`src/rtl/gm_pkg.sv`:
```
// Shared codes and helpers for the player-vs-player tic-tac-toe match engine.
// Cell, round-status and FSM encodings plus the cursor navigation rule.
package gm_pkg;

   typedef enum logic [1:0] {
      ONGOING = 2'b00,
      X_WIN   = 2'b01,
      O_WIN   = 2'b10,
      DRAW    = 2'b11
   } status_t;

   typedef enum logic [1:0] {
      EMPTY  = 2'b00,
      MARK_X = 2'b01,
      MARK_O = 2'b10
   } cell_t;

   typedef enum logic [1:0] {
      PLAY       = 2'd0,
      CHECK      = 2'd1,
      ROUND_OVER = 2'd2,
      MATCH_OVER = 2'd3
   } state_t;

   localparam logic [3:0] CURSOR_HOME = 4'd4;

   // Only the highest-priority pulse moves the cursor; wraps stay inside the row/column.
   function automatic logic [3:0] cursor_step(input logic [3:0] cur, input logic up,
                                              input logic down, input logic left,
                                              input logic right);
      logic [3:0] col;
      logic [3:0] nxt;
      col = cur % 4'd3;
      nxt = cur;
      if (up)
         nxt = (cur < 4'd3) ? cur + 4'd6 : cur - 4'd3;
      else if (down)
         nxt = (cur >= 4'd6) ? cur - 4'd6 : cur + 4'd3;
      else if (left)
         nxt = (col == 4'd0) ? cur + 4'd2 : cur - 4'd1;
      else if (right)
         nxt = (col == 4'd2) ? cur - 4'd2 : cur + 4'd1;
      return nxt;
   endfunction

endpackage

```
`src/rtl/grid_line_checker.sv`:
```
// Combinational board evaluation: three-in-a-row for either mark, and board-full.
module grid_line_checker
   import gm_pkg::*;
(
   input  logic [17:0] board,
   output logic        x_win,
   output logic        o_win,
   output logic        full
);

   function automatic logic line_of(input logic [17:0] b, input int unsigned a,
                                    input int unsigned c, input int unsigned d,
                                    input cell_t m);
      return (b[2*a +: 2] == m) && (b[2*c +: 2] == m) && (b[2*d +: 2] == m);
   endfunction

   function automatic logic any_line(input logic [17:0] b, input cell_t m);
      return line_of(b, 0, 1, 2, m) | line_of(b, 3, 4, 5, m) | line_of(b, 6, 7, 8, m) |
             line_of(b, 0, 3, 6, m) | line_of(b, 1, 4, 7, m) | line_of(b, 2, 5, 8, m) |
             line_of(b, 0, 4, 8, m) | line_of(b, 2, 4, 6, m);
   endfunction

   always_comb begin
      x_win = any_line(board, MARK_X);
      o_win = any_line(board, MARK_O);
      full  = 1'b1;
      for (int unsigned i = 0; i < 9; i++) begin
         if (board[2*i +: 2] == EMPTY) full = 1'b0;
      end
   end

endmodule

```
`src/rtl/pvp_match_engine.sv`:
```
// Two-player tic-tac-toe match controller: cursor/placement, round evaluation,
// score keeping and best-of match resolution.
module pvp_match_engine
   import gm_pkg::*;
#(
   parameter int unsigned WIN_TARGET = 3,
   parameter int unsigned MAX_ROUNDS = 5
) (
   input  logic        clk,
   input  logic        general_reset,
   input  logic        grid_reset_flag,
   input  logic        enable,
   input  logic        mv_up,
   input  logic        mv_down,
   input  logic        mv_left,
   input  logic        mv_right,
   input  logic        place,
   output logic [17:0] board,
   output logic [3:0]  cursor,
   output logic        turn,
   output logic [2:0]  score_x,
   output logic [2:0]  score_o,
   output logic [1:0]  pvp_game_status,
   output logic [1:0]  pvp_game_status_final
);

   localparam logic [2:0] LP_WIN    = 3'(WIN_TARGET);
   localparam logic [3:0] LP_ROUNDS = 4'(MAX_ROUNDS);

   state_t      r_state, w_next_state;
   logic [17:0] r_board;
   logic [3:0]  r_cursor;
   logic        r_turn, r_starter;
   logic [2:0]  r_score_x, r_score_o;
   logic [3:0]  r_rounds;
   status_t     r_status, r_final;

   logic        w_x_win, w_o_win, w_full;
   logic        w_cursor_empty, w_place_ok, w_grid_clear;
   logic        w_win, w_round_end, w_target_hit, w_match_end;
   logic [2:0]  w_sx_next, w_so_next;
   logic [3:0]  w_rounds_next;
   cell_t       w_mark;
   status_t     w_final;

   grid_line_checker u_checker (
      .board (r_board),
      .x_win (w_x_win),
      .o_win (w_o_win),
      .full  (w_full)
   );

   always_comb begin
      w_cursor_empty = 1'b0;
      for (int unsigned i = 0; i < 9; i++) begin
         if (r_cursor == 4'(i)) w_cursor_empty = (r_board[2*i +: 2] == EMPTY);
      end
      w_mark        = r_turn ? MARK_O : MARK_X;
      w_grid_clear  = grid_reset_flag && (r_state != MATCH_OVER);
      w_place_ok    = (r_state == PLAY) && enable && place && w_cursor_empty;
      // Only the player who just moved can have completed a line.
      w_win         = r_turn ? w_o_win : w_x_win;
      w_round_end   = (r_state == CHECK) && (w_win || w_full);
      w_sx_next     = (w_win && !r_turn && r_score_x < LP_WIN) ? r_score_x + 3'd1 : r_score_x;
      w_so_next     = (w_win &&  r_turn && r_score_o < LP_WIN) ? r_score_o + 3'd1 : r_score_o;
      w_rounds_next = (r_rounds < LP_ROUNDS) ? r_rounds + 4'd1 : r_rounds;
      w_target_hit  = w_win && ((r_turn ? w_so_next : w_sx_next) == LP_WIN);
      w_match_end   = w_round_end && (w_target_hit || (w_rounds_next == LP_ROUNDS));
      if (w_target_hit)             w_final = r_turn ? O_WIN : X_WIN;
      else if (w_sx_next > w_so_next) w_final = X_WIN;
      else if (w_so_next > w_sx_next) w_final = O_WIN;
      else                          w_final = DRAW;
   end

   always_ff @(posedge clk) begin
      if (general_reset) r_state <= PLAY;
      else               r_state <= w_next_state;
   end

   always_comb begin
      w_next_state = r_state;
      if (w_grid_clear) begin
         w_next_state = PLAY;
      end else begin
         case (r_state)
            PLAY:    if (w_place_ok) w_next_state = CHECK;
            CHECK: begin
               if (w_match_end)      w_next_state = MATCH_OVER;
               else if (w_round_end) w_next_state = ROUND_OVER;
               else                  w_next_state = PLAY;
            end
            default: w_next_state = r_state;
         endcase
      end
   end

   always_ff @(posedge clk) begin
      if (general_reset) begin
         r_board   <= '0;
         r_cursor  <= CURSOR_HOME;
         r_turn    <= 1'b0;
         r_starter <= 1'b0;
         r_score_x <= '0;
         r_score_o <= '0;
         r_rounds  <= '0;
         r_status  <= ONGOING;
         r_final   <= ONGOING;
      end else if (w_grid_clear) begin
         r_board  <= '0;
         r_cursor <= CURSOR_HOME;
         r_status <= ONGOING;
         // Starter alternates once per finished round; later cycles see ONGOING.
         if (r_status != ONGOING) begin
            r_starter <= ~r_starter;
            r_turn    <= ~r_starter;
         end else begin
            r_turn <= r_starter;
         end
      end else if (r_state == PLAY) begin
         if (w_place_ok) begin
            for (int unsigned i = 0; i < 9; i++) begin
               if (r_cursor == 4'(i)) r_board[2*i +: 2] <= w_mark;
            end
         end else if (enable && !place) begin
            r_cursor <= cursor_step(r_cursor, mv_up, mv_down, mv_left, mv_right);
         end
      end else if (r_state == CHECK) begin
         if (w_round_end) begin
            r_status  <= w_win ? (r_turn ? O_WIN : X_WIN) : DRAW;
            r_score_x <= w_sx_next;
            r_score_o <= w_so_next;
            r_rounds  <= w_rounds_next;
            if (w_match_end) r_final <= w_final;
         end else begin
            r_turn <= ~r_turn;
         end
      end
   end

   always_comb begin
      board                 = r_board;
      cursor                = r_cursor;
      turn                  = r_turn;
      score_x               = r_score_x;
      score_o               = r_score_o;
      pvp_game_status       = r_status;
      pvp_game_status_final = r_final;
   end

endmodule

```
`config.mk`:
```
export PLATFORM = asap7
export DESIGN_NAME = pvp_match_engine
export DESIGN_NICKNAME = d
export VERILOG_FILES = /design/src/rtl/gm_pkg.sv /design/src/rtl/grid_line_checker.sv /design/src/rtl/pvp_match_engine.sv
export SDC_FILE = /design/constraint.sdc
export NUM_CORES = 1
export LEC_CHECK = 0
export BUFFER_PORTS_ARGS = -buffer_cell BUFx3_ASAP7_75t_R
export CORE_ASPECT_RATIO = 1.75
export CORE_MARGIN = 3
export CORE_UTILIZATION = 35
export CORNER = TC
export DETAILED_ROUTE_END_ITERATION = 10
export SLEW_MARGIN = 20
export SYNTH_ARGS = -nofsm -noshare
export SYNTH_HDL_FRONTEND = slang
export SYNTH_SLANG_ARGS = --single-unit
```
`constraint.sdc`:
```
# times in ps, capacitances in fF
create_clock -name clk -period 400 [get_ports clk]
set_input_delay 40 -clock clk [delete_from_list [all_inputs] [get_ports clk]]
set_output_delay 40 -clock clk [all_outputs]
set_load 5 [all_outputs]
```
==> results of run 1 <==
-- flip-flops by register name (all words and copies together), names as in the netlist --
register	flops
board	18
r_starter	1
turn	1
pvp_game_status_final	2
r_rounds	3
cursor	4
pvp_game_status	2
score_o	2
r_state	2
score_x	2
-- worst min-delay path: cells and delay by family --
family | cells | cell delay [ps]
AOI/OAI and AO/OA | 1 | 10
buffers and inverters | 2 | 34
-- Yosys cell counts, types with 3 or more instances --
cell | count | area share, %
AND2x2 | 18 | 3.8
AND3x1 | 22 | 4.6
AND4x1 | 15 | 3.7
AND5x1 | 5 | 1.4
AO21x1 | 22 | 4.6
AO221x1 | 5 | 1.7
AO22x1 | 3 | 0.94
AO32x1 | 10 | 2.8
AOI211x1 | 4 | 1.7
AOI21x1 | 15 | 4.2
AOI22x1 | 5 | 1.7
BUFx2 | 20 | 3.5
BUFx6f | 4 | 1.4
DFFHQNx1 | 37 | 26
INVx1 | 32 | 3.4
INVx2 | 12 | 1.7
INVx3 | 3 | 0.52
NAND2x1 | 19 | 4.0
NOR2x1 | 10 | 2.1
OA211x2 | 12 | 3.4
OA21x2 | 22 | 5.4
OAI21x1 | 9 | 2.5
OR2x2 | 5 | 1.0
OR3x1 | 17 | 3.6
OR4x1 | 17 | 4.2
-- cells by family (layout without fill, tap and decap cells) --
family	Yosys count	in the layout	synth area share, %
compound gates	113	113	31.69
xor+xnor	4	4	1.539
buf+inv	74	105	11.16
flops	37	37	25.88
other cells	1	2	0.1049
simple gates	132	132	29.63
-- metal layers --
metal	track usage (%)	share of wire [%]	up-vias
M1	-	-	1368
M2	8.517	32	1872
M3	11.12	57	168
M4	1.286	7.5	31
M5	1.352	3.1	0
M6	0	0	0
M7	0	0	-
-- final cells by class --
class / instances / area (µm²)
multi-input combinational: 249 / 26.20
clock buffer: 7 / 1.064
inverter: 47 / 2.318
sequential: 37 / 10.79
tie: 2 / 0.08748
fill: 615 / 67.30
timing repair buffer: 51 / 4.447
tap: 104 / 3.033
-- path summary, 6_finish.rpt --
check                                          end                     start  slack, ps
max          pvp_game_status_final[1]$_SDFFE_PP0P_    board[17]$_SDFFE_PP0P_         29
min                       r_rounds[2]$_SDFFE_PP0P_             general_reset         12
max reg2reg  pvp_game_status_final[1]$_SDFFE_PP0P_    board[17]$_SDFFE_PP0P_         29
min reg2reg               r_rounds[2]$_SDFFE_PP0P_  r_rounds[2]$_SDFFE_PP0P_         58
-- power by group --
part | switching, mW | internal, mW
combinational | 0.0228 | 0.0174
sequential | 0.00213 | 0.110
clock | 0.0384 | 0.0520
-- what timing repair did --
action                    CTS  global route
hold buffers                1             0
hold endpoints to repair    3             0
setup buffers               0             0
-- stage by stage --
| step | hold slack [ps] | instance area [µm²] | util (%) | cells | worst slack, ps |
|---|---|---|---|---|---|
| 2_1_floorplan | 56.01 | 41.73 | - | 362 | 51.51 |
| 3_3_place_gp | 57.80 | 46.80 | 40.61 | 489 | 37.90 |
| 3_5_place_dp | 59.05 | 46.80 | 40.61 | 489 | 36.95 |
| 4_1_cts | 11.58 | 47.94 | 41.60 | 497 | 30.75 |
| 5_1_grt | 11.08 | 47.94 | 41.60 | 497 | 16.72 |
| 6_report | 11.94 | 47.94 | 41.60 | 497 | 29.47 |
==> qor.log, run 1 <==
[status] run status finished, final reports clean
[setup_path] Worst path max stage delay 78 ps
[synth] number of library cell types mapped by synthesis 40
[routing] Detailed Route WL 1126 µm
[synth] average cell area after synthesis 0.1155 µm²
[global_routing] global route total overflow 0
[routing] router iterations before antenna repair 4
[timing] fraction of the cycle the final worst path needs 92.63%
[routing] M4 routed WL 84 µm
[setup_path] kind of cell adding the most delay to the critical path compound AO/OA/AOI/OAI gates
[timing] setup repair after global routing missed its margin no
[power] total power of the final layout 243.2 µW
[routing] total DRC errors in the routed layout 0
[final_layout] number of nets at the end of the flow 402
[final_layout] most frequent cells in the layout 50 x BUFx3, 37 x DFFHQNx1, 32 x INVx1
[setup_path] Critical Path Slowest Stage Cell DFFHQNx1
[setup_path] endpoint kind of the worst setup timing path flop
[power] leakage power summed over all cells 47.40 nW
[clocking] Sink Count 37
[timing] sum of negative setup slack 0 ps
[setup_path] total stage count of the critical path 8
[die] core area 115.2 µm²
[global_routing] number of global-route vias before repair 3223
[global_routing] first-pass GRT wire length 1732 µm
[worst_hold_path] Worst Hold Path Cells 3
[clocking] Worst-Skew Late Latency 57 ps
[setup_path] critical path buffer and inverter count 1
[timing] worst max-slew margin expressed relative to the limit 64.70%
[final_layout] leading cell type in the layout, fill and taps excluded BUFx3
[routing] remaining antenna violation count 0
[clocking] H-tree lvl count 2
[routing] M2 WL 365 µm
[timing] worst-margin pin slew 113.0 ps
[die] IO Count 42
[routing] mean number of vias per cell 6.920
[clocking] total of cells resized after clock tree synthesis 0
[synth] async set-or-reset flop fraction in the synthesized netlist 0%
[clocking] clock buffers created by TritonCTS 5
[job] number of max-capacitance violations reported 0
[setup_path] largest fanout of any net on the critical path 8
[routing] via count 3439
[final_layout] area growth from synthesis to final layout 15.01%
[placement] count of port buffers added during placement 39
[timing] Final Hold Fails 0
[setup_path] CP Data Required Time 453 ps
[worst_hold_path] class of the most critical hold timing path input port to flop
[die] # rows 52
[timing] Max Clk Rate 2699 MHz
[clocking] CTS tree done
[synth] synthesized instance count 361
[timing] fin. max-slew vios 0
[die] floorplan die height 20.44 µm
[setup_path] Worst Path Arrival 424 ps
[final_layout] diode insertion count for antenna repair 0
[die] Die Width 14.25 µm
[timing] maximum clock skew at final layout 3.567 ps
[routing] First DRT Iteration DRCs 109
[timing] crit path time final 370.5 ps
[global_routing] largest net degree at the start of global routing 18
[clocking] buffer levels on the longest clock path 2
[setup_path] critical path type flop to flop
[setup_path] cell chain of the critical path INVx2 -> AND2x2 -> AOI22x1 -> AND4x1 -> AOI221x1 -> OA211x2 -> OA31x2 -> OA21x2
[synth] sequential fraction of the synthesis area 25.88%
[synth] total of warnings raised by yosys 1
[die] initial core utilization 36.17%
[die] DIE AREA 291.2 µm²
[setup_path] cell count of the worst reg-to-reg path 8
[power] Cell Pwr Density 5074 nW/µm²
[clocking] Reg clk slew, reported paths 24 ps
[synth] number of synthesized register bits 37
[timing] final setup violating endpoints 0
[clocking] root buffer cell BUFx4
[placement] placed wire-length estimate after detailed placement 917 µm
[power] largest vdd supply drop 1663 µV
[synth] most common flop cell mapped by yosys DFFHQNx1
[setup_path] type of origin of the critical path flop
[routing] wire length per cell 2.266 µm
[routing] wire length on M3 641 µm
[global_routing] total global-route track usage 4.680%
[synth] Syn Std Cell Area 41.68 µm²
[placement] Routability Congestion 0.5502
[final_layout] ratio of cells with drive above 1 in the final layout 35.62%
Power figures use the tool's default switching activity.
==> run 2: changes to the inputs <==
- ABC_AREA: unset -> 1
- CORE_UTILIZATION: 35 -> 50
- PLACE_DENSITY: unset -> 0.71
==> run 2 against run 1 <==
Effect of this change: synthesized area up 23%; synthesized cell count increased by 27%; critical path depth up 3; via count increased by 7.7%; register-to-register slack got worse by 9 ps; sequential cell count stayed put; wire length shrank 4.4%; clock power decreased by 26%; fmax is 2.3% lower; sequential share of layout area fell by 3.7 points; utilization up 17 points; global-route usage rose by 0.29 points; largest cell class unchanged; largest power group unchanged; highest routed layer unchanged.
==> qor.log, run 2 <==
[setup_path] critical path type flop to flop
[setup_path] critical path startpoint cursor[2]$_SDFFE_PP1P_
[final_layout] multi-input combinational cell area 34.90 µm² [+33%]
[routing] Detailed Route WL 1077 µm [-4.4%]
[setup_path] type of origin of the critical path flop
[synth] Syn Std Cell Area 51.40 µm² [+23%]
[global_routing] number of global-route vias before repair 3553 [+10%]
[routing] total DRC errors in the routed layout 0 [unchanged]
[clocking] Reg clk slew, reported paths 23 ps [about the same]
[timing] worst-margin pin slew 130.7 ps [+17.78 ps]
[synth] dominant combinational cell family by area after synthesis simple AND/OR/NAND/NOR gates
[die] floorplan die height 19.41 µm [-5.0%]
[power] total power of the final layout 217.9 µW [-10%]
[synth] sequential fraction of the synthesis area 20.99% [-4.9 points]
[routing] via count 3703 [+7.7%]
[routing] mean number of vias per cell 6.213 [-10%]
[synth] number of library cell types mapped by synthesis 36 [-10%]
[timing] setup repair after global routing missed its margin no
[die] DIE AREA 265.2 µm² [-8.9%]
[synth] number of synthesized register bits 37 [unchanged]
[die] core area 98.68 µm² [-14%]
[timing] Max Clk Rate 2637 MHz [-2.3%]
[worst_hold_path] hold path startpoint general_reset
[routing] M2 WL 354 µm [-3.0%]
[synth] xor and xnor area share after synthesis 1.560% [+0.021 points]
[setup_path] reg-to-reg startpoint cursor[2]$_SDFFE_PP1P_
[routing] router iterations before antenna repair 4 [unchanged]
[final_layout] area growth from synthesis to final layout 11.60%
[synth] most instantiated cells after synthesis 69 x NAND2x1, 58 x NOR2x1, 48 x INVx1
[timing] maximum clock skew at final layout 2.941 ps [-0.6260 ps]
[synth] largest area contributor in the netlist DFFHQNx1
[global_routing] total global-route track usage 4.969% [+0.29 points]
[final_layout] diode insertion count for antenna repair 0 [unchanged]
[final_layout] leading cell type in the layout, fill and taps excluded NAND2x1
[placement] count of port buffers added during placement 39 [unchanged]
[routing] remaining antenna violation count 0 [unchanged]
[power] leakage power summed over all cells 57.78 nW [+22%]
[timing] worst max-slew margin expressed relative to the limit 59.15% [-5.6 points]
[final_layout] number of flip-flops under the largest register name 18 [unchanged]
[synth] async set-or-reset flop fraction in the synthesized netlist 0% [unchanged]
[clocking] Worst-Skew Late Latency 56 ps [about the same]
[die] initial core utilization 52.08% [+16 points]
[synth] area fraction in and, or, nand and nor cells after synthesis 42.55% [+13 points]
[synth] top area cells in the synthesized netlist DFFHQNx1 21%, NAND2x1 12%, NOR2x1 9.9%
[synth] adder-cell share of the synthesized area 0% [unchanged]
[clocking] Sink Count 37 [unchanged]
[routing] wire length on M3 600 µm [-6.4%]
[timing] fraction of the cycle the final worst path needs 94.79% [+2.2 points]
[final_layout] most frequent cells in the layout 69 x NAND2x1, 58 x NOR2x1, 49 x BUFx3
[final_layout] number of nets at the end of the flow 508 [+26%]
[global_routing] first-pass GRT wire length 1712 µm [-1.2%]
[job] number of max-capacitance violations reported 0 [unchanged]
[routing] wire length per cell 1.807 µm [-20%]
[clocking] root buffer cell BUFx4
[timing] Worst Setup Slack, final 20.84 ps [-8.636 ps]
[timing] crit path time final 379.2 ps [+8.636 ps]
[clocking] buffer levels on the longest clock path 2 [unchanged]
[placement] placed wire-length estimate after detailed placement 927.8 µm [+1.2%]
[status] run status finished, final reports clean
[setup_path] largest fanout of any net on the critical path 11 [+3]
[timing] Final Hold Fails 0 [unchanged]
[placement] Routability Congestion 0.6140 [+12%]
[final_layout] Sequential cell area 10.80 µm² [+0.14%]
[clocking] clock buffers created by TritonCTS 5 [unchanged]
[synth] fraction of synthesized cell area taken by the top area cell type 20.99% [-4.9 points]
[setup_path] CP Data Required Time 449 ps [-4 ps]
[final_layout] final-layout fill cell count 545 [-11%]
[power] largest vdd supply drop 1775 µV [+6.7%]
[setup_path] endpoint kind of the worst setup timing path flop
[global_routing] largest net degree at the start of global routing 19 [+1]
[die] Die Width 13.66 µm [-4.1%]
[timing] final setup violating endpoints 0 [unchanged]
[placement] Inst Count DP 587 [+20%]
[worst_hold_path] class of the most critical hold timing path input port to flop
[final_layout] ratio of cells with drive above 1 in the final layout 33.00% [-2.6 points]
[die] IO Count 42 [unchanged]
[synth] synthesized instance count 459 [+27%]
[global_routing] global route total overflow 0 [unchanged]
[synth] synthesized-area fraction occupied by ao, oa, aoi and oai cells 23.80% [-7.9 points]
[die] # rows 48 [-7.7%]
[synth] average cell area after synthesis 0.1120 µm² [-3.0%]
[placement] DP Worst Slack 21.87 ps [-15.08 ps]
[timing] fin. max-slew vios 0 [unchanged]
[synth] dominant cell by count in the synthesized netlist NAND2x1
[setup_path] Worst Path Arrival 429 ps [+5 ps]
[clocking] H-tree lvl count 2 [unchanged]
[synth] total of warnings raised by yosys 1 [unchanged]
[clocking] CTS tree done
[routing] M4 routed WL 75 µm [-11%]
[power] Cell Pwr Density 3800 nW/µm² [-25%]
[final_layout] final instance count without filler cells 596 [+20%]
[routing] First DRT Iteration DRCs 96 [-12%]
[timing] sum of negative setup slack 0 ps [unchanged]
[synth] most common flop cell mapped by yosys DFFHQNx1
run 2: cell count changes after synthesis, sizes merged, moves of 13 or more:
cell | previous run | this run
INV | 47 | 69
OR4 | 18 | 1
OAI21 | 9 | 32
AND2 | 19 | 32
AND4 | 15 | 1
NAND2 | 19 | 81
NOR2 | 10 | 66
AOI21 | 15 | 34
run 2: path summary, 6_finish.rpt:
kind / to / slack [ps] / cells after the start
worst min register to register: r_rounds[2]$_SDFFE_PP0P_ / 60 / 1
worst max register to register: board[6]$_SDFFE_PP0P_ / 21 / 11
worst max-delay path: board[6]$_SDFFE_PP0P_ / 21 / 11
worst min-delay path: r_rounds[2]$_SDFFE_PP0P_ / 14 / 3
run 2: worst max-delay path, stage by stage, from the launching register on:
cell	delay, ps
DFFHQNx1	93
NOR2x2	37
NAND2x2	23
NOR2x2	21
AND2x2	25
OR3x1	30
INVx2	10
AOI21x1	11
OR2x2	50
BUFx3	39
NAND3x1	16
AOI21x1	11
run 2: cell families after synthesis:
family | count (synthesis)
other | 1
DFF | 37
and+or+nand+nor | 218
xor gates and xnor gates | 5
buffers and inverters | 87
AOI/OAI and AO/OA | 111
run 2: area by class of cell:
| class | instances | share of cell area (%) |
|---|---|---|
| clock inverter | 1 | 0.1271 |
| timing repair buffer | 50 | 7.600 |
| multi-input combinational | 334 | 60.85 |
| sequential | 37 | 18.84 |
| tie | 2 | 0.1525 |
| tap | 96 | 4.881 |
| clock buffer | 7 | 1.220 |
| inverter | 69 | 6.329 |
run 2: metrics by stage:
step | hold slack (ps) | util (%) | instance area (µm²)
detailed placement | 60.47 | 57.25 | 56.50
CTS | 13.23 | 58.11 | 57.34
global route | 12.70 | 58.13 | 57.36
finish | 14.01 | 58.13 | 57.36
floorplan | 57.08 | - | 51.44
global placement | 58.65 | 57.25 | 56.50
run 2: routing by layer:
layer	up-vias	share of wire, %	global-route usage (%)
M1	1526	-	-
M2	2001	33	8.795
M3	138	56	11.42
M4	38	7.0	1.416
M5	0	4.3	2.067
M6	0	0	0
M7	-	0	0
run 2: where the power goes:
part           internal [mW]  total, mW  switching [mW]
clock network         0.0306     0.0670          0.0364
logic                 0.0155     0.0390          0.0235
registers              0.110      0.112         0.00192
total                  0.156      0.218          0.0618
run 2: repair_timing:
item,4_1_cts,5_1_grt
endpoints found under the hold margin,2,0
setup buffers,0,0
endpoints found under the setup margin,0,1
hold buffers,1,0
resized for setup,0,1
